[src/rtl/mux_gate_classifier.sv]
// Drives a 2-input gate-under-test through every {a,b} vector, rebuilds its
// truth table over one or more passes and names the gate it found.
module mux_gate_classifier #(
  parameter int SETTLE = 2,
  parameter int PASSES = 2
) (
  input  logic       clk,
  input  logic       rst_n,
  input  logic       start,
  output logic       busy,
  output logic       done,
  output logic       drv_a,
  output logic       drv_b,
  input  logic       resp,
  output logic [3:0] truth,
  output logic [2:0] gate_id,
  output logic       unstable
);

  localparam int CW = (SETTLE > 1) ? $clog2(SETTLE) : 1;
  localparam int PW = (PASSES > 1) ? $clog2(PASSES) : 1;
  localparam logic [CW-1:0] CNT_LAST  = CW'(SETTLE - 1);
  localparam logic [PW-1:0] PASS_LAST = PW'(PASSES - 1);

  typedef enum logic [1:0] {S_IDLE, S_RUN, S_DONE} state_t;

  state_t        state_q, state_d;
  logic [1:0]    idx_q, idx_d;
  logic [CW-1:0] cnt_q, cnt_d;
  logic [PW-1:0] pass_q, pass_d;
  logic          busy_q, busy_d;
  logic          done_q, done_d;
  logic          drv_a_q, drv_a_d;
  logic          drv_b_q, drv_b_d;
  logic [3:0]    truth_q, truth_d;
  logic [2:0]    gate_id_q, gate_id_d;
  logic          unstable_q, unstable_d;

  function automatic logic [2:0] decode(input logic [3:0] tt);
    case (tt)
      4'b1000: decode = 3'd1;
      4'b1110: decode = 3'd2;
      4'b0111: decode = 3'd3;
      4'b0001: decode = 3'd4;
      4'b0110: decode = 3'd5;
      4'b1001: decode = 3'd6;
      4'b0011: decode = 3'd7;
      default: decode = 3'd0;
    endcase
  endfunction

  always_comb begin
    state_d    = state_q;
    idx_d      = idx_q;
    cnt_d      = cnt_q;
    pass_d     = pass_q;
    busy_d     = busy_q;
    done_d     = 1'b0;
    drv_a_d    = drv_a_q;
    drv_b_d    = drv_b_q;
    truth_d    = truth_q;
    gate_id_d  = gate_id_q;
    unstable_d = unstable_q;
    case (state_q)
      // The done cycle behaves as idle so back-to-back runs need no gap.
      S_IDLE, S_DONE: begin
        state_d = S_IDLE;
        if (start) begin
          state_d    = S_RUN;
          busy_d     = 1'b1;
          idx_d      = 2'd0;
          cnt_d      = '0;
          pass_d     = '0;
          drv_a_d    = 1'b0;
          drv_b_d    = 1'b0;
          truth_d    = 4'b0000;
          gate_id_d  = 3'd0;
          unstable_d = 1'b0;
        end
      end
      S_RUN: begin
        if (cnt_q == CNT_LAST) begin
          cnt_d = '0;
          idx_d = idx_q + 2'd1;
          if (pass_q == '0) begin
            truth_d[idx_q] = resp;
          end else if (resp != truth_q[idx_q]) begin
            unstable_d = 1'b1;
          end
          {drv_a_d, drv_b_d} = idx_d;
          if (idx_q == 2'd3) begin
            pass_d = pass_q + 1'b1;
            if (pass_q == PASS_LAST) begin
              state_d   = S_DONE;
              busy_d    = 1'b0;
              done_d    = 1'b1;
              drv_a_d   = 1'b0;
              drv_b_d   = 1'b0;
              pass_d    = '0;
              // Decode from the just-updated table so the final sample counts.
              gate_id_d = unstable_d ? 3'd0 : decode(truth_d);
            end
          end
        end else begin
          cnt_d = cnt_q + 1'b1;
        end
      end
      default: state_d = S_IDLE;
    endcase
  end

  always_ff @(posedge clk or negedge rst_n) begin
    if (!rst_n) begin
      state_q    <= S_IDLE;
      idx_q      <= 2'd0;
      cnt_q      <= '0;
      pass_q     <= '0;
      busy_q     <= 1'b0;
      done_q     <= 1'b0;
      drv_a_q    <= 1'b0;
      drv_b_q    <= 1'b0;
      truth_q    <= 4'b0000;
      gate_id_q  <= 3'd0;
      unstable_q <= 1'b0;
    end else begin
      state_q    <= state_d;
      idx_q      <= idx_d;
      cnt_q      <= cnt_d;
      pass_q     <= pass_d;
      busy_q     <= busy_d;
      done_q     <= done_d;
      drv_a_q    <= drv_a_d;
      drv_b_q    <= drv_b_d;
      truth_q    <= truth_d;
      gate_id_q  <= gate_id_d;
      unstable_q <= unstable_d;
    end
  end

  assign busy     = busy_q;
  assign done     = done_q;
  assign drv_a    = drv_a_q;
  assign drv_b    = drv_b_q;
  assign truth    = truth_q;
  assign gate_id  = gate_id_q;
  assign unstable = unstable_q;

endmodule

[config.mk]
export PLATFORM = ihp-sg13g2
export DESIGN_NAME = mux_gate_classifier
export DESIGN_NICKNAME = d
export VERILOG_FILES = /design/src/rtl/mux_gate_classifier.sv
export SDC_FILE = /design/constraint.sdc
export NUM_CORES = 1
export LEC_CHECK = 0
export BUFFER_PORTS_ARGS = -buffer_cell sg13g2_buf_1
export CAP_MARGIN = 20
export CORE_AREA = 25 25 92 95
export DETAILED_ROUTE_END_ITERATION = 16
export DIE_AREA = 0 0 117 120
export HOLD_SLACK_MARGIN = 0.03
export PLACE_DENSITY_LB_ADDON = 0.08
export SYNTH_ARGS = -nofsm -noshare
export SYNTH_HDL_FRONTEND = slang
export SYNTH_SLANG_ARGS = --single-unit
[constraint.sdc]
create_clock -name clk -period 1.8 [get_ports clk]
set_input_delay 0 -clock clk [delete_from_list [all_inputs] [get_ports clk]]
set_output_delay 0 -clock clk [all_outputs]
set_load 0.1 [all_outputs]
**Word level (Yosys, flattened, before mapping)**

Index checks and enable logic that the tools add are counted.

- Word-level logic and storage cells: 96
- Bits of input ports: 4
- Flip-flop bits (word level): 18
- Output and inout port bits: 12

- Equal/unequal tests: 15
- Add/subtract/negate cells: 3
- Order comparisons: 2
- Muxes and demuxes: 56
- Reductions and logical operators: 9

Operators by type and width:

| cell | number |
|---|---|
| two-way mux 1 bit | 27 |
| case mux 3 bit (7 select lines) | 1 |
| two-way mux 4 bit | 5 |
| two-way mux 3 bit | 5 |
| == test 4 bit (second input constant) | 3 |
| case mux 1 bit (2 select lines) | 6 |
| two-way mux 2 bit | 5 |
| == test 4 x 3 -> 1 bit (second input constant) | 2 |
| inequality test 2 bit (second input constant) | 4 |
| case mux 2 bit (2 select lines) | 2 |
| case mux 4 bit (2 select lines) | 1 |
| case mux 3 bit (2 select lines) | 1 |
| AND reduction 3 bit | 2 |
| AND reduction 5 bit | 1 |
| bitwise mux 4 bit | 1 |
| == test 2 bit (second input constant) | 2 |
| == test 4 x 1 -> 1 bit (second input constant) | 1 |
| == test 4 x 2 -> 1 bit (second input constant) | 1 |
| AND reduction 4 bit | 1 |
| less-than comparator 2 x 3 -> 1 bit (second input constant) | 1 |
| adder 1 bit (second input constant) | 2 |
| adder 2 x 1 -> 2 bit (second input constant) | 1 |
| binary-select mux 1 bit (select 2 bit) | 1 |
| demux 1 bit (select 2 bit) | 1 |
| 8 further kinds | 8 |

**Logic depth before layout (Yosys ltp)**

Gate-level depths: netlist of the first run.

- Depth after elaboration: 15
- Mapped depth: 7
- Gate-level depth less buffers: 5

**Worst setup path after synthesis of the first run**

OpenSTA, ideal clock, no wires.

- Path kind: flip-flop to flip-flop
- Start: register idx_q[0]
- End: register gate_id_q[1], in the netlist gate_id[1]
- Setup time: 0.123 ns
- Required time: 1.677 ns
- Arrival: 1.273 ns
- Buffers on the path: 1
- Setup slack: 0.404 ns
- Stages on the path, launching flop included: 7
- Clock period less this slack: 1.396 ns
- Cell sequence: dfrbpq_1 > buf_8 > nand3b_1 > mux2_2 > and3_1 > a221oi_1 > o21ai_1

- Word-level cells in the longest chain between the ends: 15
- Elaborated cells between the ends (all ways): 32
- Those cells by class: order compare (2); eq/ne (10); mux (18); reduce/logical (2)

Ends and longest elaborated chain:

| element | RTL line | RTL |
|---|---|---|
| from (decl) | 28 | `logic [1:0] idx_q, idx_d;` |
| from (signal assigned) | 127 | `idx_q <= idx_d;` |
| less-than comparator 2 x 3 -> 1 bit (not written as such) or greater-or-equal comparator 2 x 1 -> 1 bit (tied branches) | 86 | `truth_d[idx_q] = resp;` |
| logical AND 1 bit (not written as such) | 86 |  |
| two-way mux 1 bit (not written as such) | 86 |  |
| demux 1 bit (select 2 bit) | 86 |  |
| bitwise mux 4 bit | 86 |  |
| two-way mux 4 bit | 85 | `if (pass_q == '0) begin` |
| two-way mux 4 bit | 82 | `if (cnt_q == CNT_LAST) begin` |
| two-way mux 4 bit | 64 | `case (state_q)` |
| == test 4 x 2 -> 1 bit (tied with other cells) | 40 | `case (tt)` |
| case mux 3 bit (7 select lines) | 40 |  |
| two-way mux 3 bit | 101 | `gate_id_d = unstable_d ? 3'd0 : decode(truth_d);` |
| two-way mux 3 bit | 93 | `if (pass_q == PASS_LAST) begin` |
| two-way mux 3 bit | 91 | `if (idx_q == 2'd3) begin` |
| two-way mux 3 bit | 82 |  |
| case mux 3 bit (2 select lines) | 64 |  |
| to (signal assigned) | 135 | `gate_id_q <= gate_id_d;` |
| to (decl) | 36 | `logic [2:0] gate_id_q, gate_id_d;` |

Parallel ways exist; a longest one is shown, timed or not. The select of a mux whose other input is x is not followed.
A chain may end at the register's enable or synchronous reset.

**Worst setup path in the final report of the first run**

- Start: register idx_q[1]
- End: register gate_id_q[1], in the netlist gate_id[1]

Same word-level chain as after synthesis.

==> results of run 1 <==
-- worst min path at each step --
stage                     startpoint  endpoint  slack [ps]  cells after the start
after floorplan                rst_n      busy         100                      0
after global placement         rst_n  unstable         190                      1
after detailed placement       rst_n  unstable         200                      1
after CTS                      start     cnt_q          40                      4
after global routing           start     cnt_q          40                      4
final                          start     cnt_q          50                      4
-- state kept, by name, indices dropped and copies added (netlist names) --
register  count
truth         4
gate_id       3
idx_q         2
state_q       2
busy          1
cnt_q         1
done          1
pass_q        1
unstable      1
-- area by class of cell --
| class | count | area (um^2) | share of cell area |
|---|---|---|---|
| Clock buffer | 5 | 45.4 | 0.0249 |
| Inverter | 9 | 49.0 | 0.0269 |
| Multi-Input combinational cell | 69 | 773 | 0.425 |
| Sequential cell | 16 | 784 | 0.431 |
| Timing Repair Buffer | 22 | 169 | 0.0927 |
-- cells in the final DEF, fill, tap and decap left out --
cell	count
nor3_2	1
nor2_1	3
o21ai_1	9
xnor2_1	3
nand2b_1	5
and3_1	2
dlygate4sd3_1	1
and2_1	2
a21oi_1	5
a21o_1	4
nor3_1	1
xor2_1	1
nand2_1	6
nor2b_1	1
a22oi_1	2
nand3_1	13
nand3b_1	1
a221oi_1	2
mux2_2	3
mux4_1	1
and4_2	2
mux2_1	2
dfrbpq_1	16
buf_2	5
inv_1	9
buf_1	21
-- metal layers --
layer | up-vias | GRT usage | routed length, um
Metal1 | 404 | - | -
Metal5 | - | 0 | 0
Metal4 | 0 | 0 | 60
Metal2 | 329 | 0.0843 | 1690
Metal3 | 12 | 0.0510 | 1270
-- power by group --
group	total, mW	switching, mW	internal [mW]
clock	0.128	0.0731	0.0547
sequential	0.712	0.0705	0.641
combinational	0.786	0.529	0.257
total	1.63	0.673	0.953
-- what timing repair did --
action	in CTS	in global routing
endpoints found under the setup margin	0	0
hold buffers	1	0
endpoints found under the hold margin	1	0
-- logic make-up (layout without fill, tap and decap cells) --
family / Yosys count / after routing / share of synthesized area
AND/OR/NAND/NOR: 37 / 37 / 0.206
AO/OA/AOI/OAI: 22 / 22 / 0.133
flip-flops: 16 / 16 / 0.458
buffers and inverters: 15 / 36 / 0.0911
multiplexers: 6 / 6 / 0.0784
XOR/XNOR: 4 / 4 / 0.0339
-- critical path, cell delays in order (launching register included) --
cell and delay [ps]:
dfrbpq_1 190, buf_1 160, nor2_1 120, nand3_1 280, and3_1 150, a221oi_1 170, o21ai_1 70
-- per-stage QoR --
stage | hold slack [ps] | total power, mW
floorplan | 97.0 | 1.44
global placement | 192 | 1.51
detailed placement | 198 | 1.51
CTS | 35.9 | 1.64
global route | 39.1 | 1.73
finish | 47.9 | 1.63
==> flow_summary.ini, run 1 <==
[layout]
final_area_mm2 = 0.00182
stdcell_count = 121
nets = 127
fin_util = 0.404
drive_gt1_frac = 0.0909
fill_cells = 295
syn2layout_area_growth_pct = 6.25
antenna_cells = 0

[floorplanning]
core_area_mm2 = 0.00451
design.portCount = 16
die_w_um = 117
fp.dieH_um = 120
dieArea_mm2 = 0.0140
n_tap_cell = 0
rows = 18
start_util = 0.380

[timing]
setup_tns_ps = 0
drv_fanout = 0
period_needed_ps = 1260
period_share = 0.702
fin_worst_skew_ps = 1.83
fin_ws_ps = 537
hold_viol_final = 0
rsz0062_at_grt = no
fmax_mhz = 792
tightest_slew_ps = 428
relSlewSlack = 0.829
drv_slew = 0
report.final.setup_viol = 0

[synthesis]
seq_area_frac_synth = 0.458
synthTopCellsByArea = dfrbpq_1 (46%), nand3_1 (6.9%), o21ai_1 (4.8%), mux2_2 (3.5%), a21o_1 (3.0%)
ys_ff_latch = 16
avgSynthCellArea_um2 = 17.1
synth_top_area_frac = 0.458
synth_flop_cell = dfrbpq_1
ys_warn_count = 1
yosys-top-cells-count = dfrbpq_1 (16), nand3_1 (13), inv_1 (9), o21ai_1 (9), nand2_1 (6)
synthCells = 100
synth_area_leader_cell = dfrbpq_1
synth_area_mm2 = 0.00171
synth.most_common_cell = dfrbpq_1
syn_nets = 104
synth_cell_types = 28

[global_route]
grt_max_degree = 9
antenna_found_initial = 0
overflow = 0
grt.total_usage = 0.0327
first_global_vias = 760
grt_pass1_wl_um = 4880

[place]
place_congestion = 0.486
dpl.hpwl_um = 2360
dp_cells = 115
dp_slack_ps = 558
io_buffers = 15
placed_area_mm2 = 0.00176

[worst_setup_path]
crit-reg2reg-launch = idx_q[1]
worstSetupStartpointType = flop
crit_path_end_kind = flop
r2r-end = gate_id[1]
reg2reg_depth = 6
critPathKind = reg2reg
reg2reg_setup_slack_ps = 540
crit_path_end = gate_id[1]
crit_fanout = 8
crit_start = idx_q[1]
cp.arrival_ps = 1330
worstPathRequired_ps = 1870

[clock_tree]
clk_latency_ps = 180
cts_buffer_depth = 2
post-cts-setup-buffers = 0
clkTransAtPathRegs_ps = 50
post_cts_resized = 0
cts_buffers = 5
root_buffer = buf_2
cts.sinks = 16
h-tree-depth = 2
cts_tree = built

[power]
powerDensity_mw_per_mm2 = 894
irDropWorstVdd_mv = 5.27
leakage_nw = 173

[detailed_routing]
ant_nets = 0
wl_per_cell_um = 25.0
drc = 0
drtPass1Iterations = 4
routed_via_density = 6.16
initialDrtViolationCount = 64
num_vias = 745
totalWireLength_um = 3030

[run]
cap_violations = 0

[min_path]
worstHoldPathType = in2reg

[run_status]
status = finished, final reports clean
(Power assumes the default switching activity.)
==> inputs of run 2 (changes only) <==
- clock period: 1.8 -> 1.3 ns (I/O delays scaled with it)
==> run 2 against run 1 <==
- flip-flop and latch count unchanged
- critical path depth unchanged
- worst hold slack better by 2.5 ps
- design area up 2.6%
==> flow_summary.ini, run 2 (same netlist as run 1, synthesis figures left out) <==
[run_status]
status = finished, final reports clean

[layout]
drive_gt1_frac = 0.102
syn2layout_area_growth_pct = 9.00
antenna_cells = 0
final_cell_mix = buf_1 (27), dfrbpq_1 (14), nand3_1 (13)
nets = 130
largest_reg_flops = 4
final_common_cell = buf_1

[timing]
period_needed_ps = 1120
rsz0062_at_grt = no
hold_viol_final = 0
drv_fanout = 0
setup_tns_ps = 0
fin_worst_skew_ps = 7.74
report.final.setup_viol = 0
drv_slew = 0
fmax_mhz = 893
tightest_slew_ps = 423
period_share = 0.861
relSlewSlack = 0.831

[floorplanning]
dieArea_mm2 = 0.0140
core_area_mm2 = 0.00451
rows = 18
n_tap_cell = 0
start_util = 0.380
die_w_um = 117
fp.dieH_um = 120
design.portCount = 16

[worst_setup_path]
cp.arrival_ps = 1180
critPathKind = reg2reg
crit_fanout = 8
worstSetupStartpointType = flop
worstPathRequired_ps = 1360
crit_path_end_kind = flop

[detailed_routing]
ant_nets = 0
drt-metal2-wl_um = 1920
metal4WireLength_um = 34
highest_layer = Metal4
initialDrtViolationCount = 63
num_vias = 759
drc = 0
wl_per_cell_um = 25.6
totalWireLength_um = 3250
dr_wl_metal3_um = 1290
drtPass1Iterations = 4
routed_via_density = 5.98

[clock_tree]
cts_buffers = 5
hold_buffers = 1
cts.sinks = 16
cts_tree = built
cts_buffer_depth = 2
post_cts_resized = 0
h-tree-depth = 2
post-cts-setup-buffers = 0
clkTransAtPathRegs_ps = 50
clk_latency_ps = 190
root_buffer = buf_2

[power]
irDropWorstVdd_mv = 4.38
leakage_nw = 170
total_power_mw = 2.32
powerDensity_mw_per_mm2 = 1240

[place]
place_congestion = 0.471
dpl.hpwl_um = 2510
io_buffers = 15

[global_route]
first_global_vias = 817
antenna_found_initial = 0
grt_max_degree = 9
overflow = 0
grt_pass1_wl_um = 5260
grt.total_usage = 0.0345

[run]
cap_violations = 0

[min_path]
worstHoldPathType = in2reg
-- run 2: routing by layer --
| layer | GRT usage | vias to the layer above |
|---|---|---|
| Metal3 | 0.0490 | 8 |
| Metal2 | 0.0952 | 338 |
| Metal1 | - | 413 |
| Metal5 | 0 | - |
| Metal4 | 0 | 0 |
-- run 2: critical path: stages (launching register included) --
cell and delay [ps]:
dfrbpq_2 250, buf_1 130, mux4_1 250, xnor2_1 90, nand2_1 60, nand2_1 110
o21ai_1 110
-- run 2: final cells by class --
cell class / count / area [um^2]
clock buffers: 8 / 67.1
fillers: 298 / 2640
flip-flops and latches: 16 / 787
multi-input cells: 69 / 773
repair buffers: 25 / 191
inverters: 9 / 49.0
-- run 2: worst paths after layout --
kind / startpoint / end / slack, ps / cells past startpoint
max reg2reg: idx_q[1] / gate_id[1] / 180 / 6
max in group asynchronous: rst_n / idx_q[0] / 620 / 3
min in group asynchronous: rst_n / state_q[0] / 400 / 2
max: idx_q[1] / gate_id[1] / 180 / 6
min: start / cnt_q / 50 / 4
min reg2reg: gate_id[0] / gate_id[0] / 300 / 2
-- run 2: report_power, final --
| group | total, mW | internal, mW | switching, mW |
|---|---|---|---|
| registers | 1.02 | 0.894 | 0.123 |
| logic | 1.09 | 0.362 | 0.727 |
| clock network | 0.216 | 0.102 | 0.114 |
-- run 2: stage by stage --
stage	hold slack [ps]	worst slack [ps]	utilization	instance area, um^2	cells
global placement	227	198	0.396	1780	118
finish	50.4	180	0.414	1870	127
global route	44.3	72.0	0.414	1870	127
CTS	42.6	175	0.414	1870	127
floorplan	97.0	91.6	-	1720	100
detailed placement	229	186	0.396	1780	118
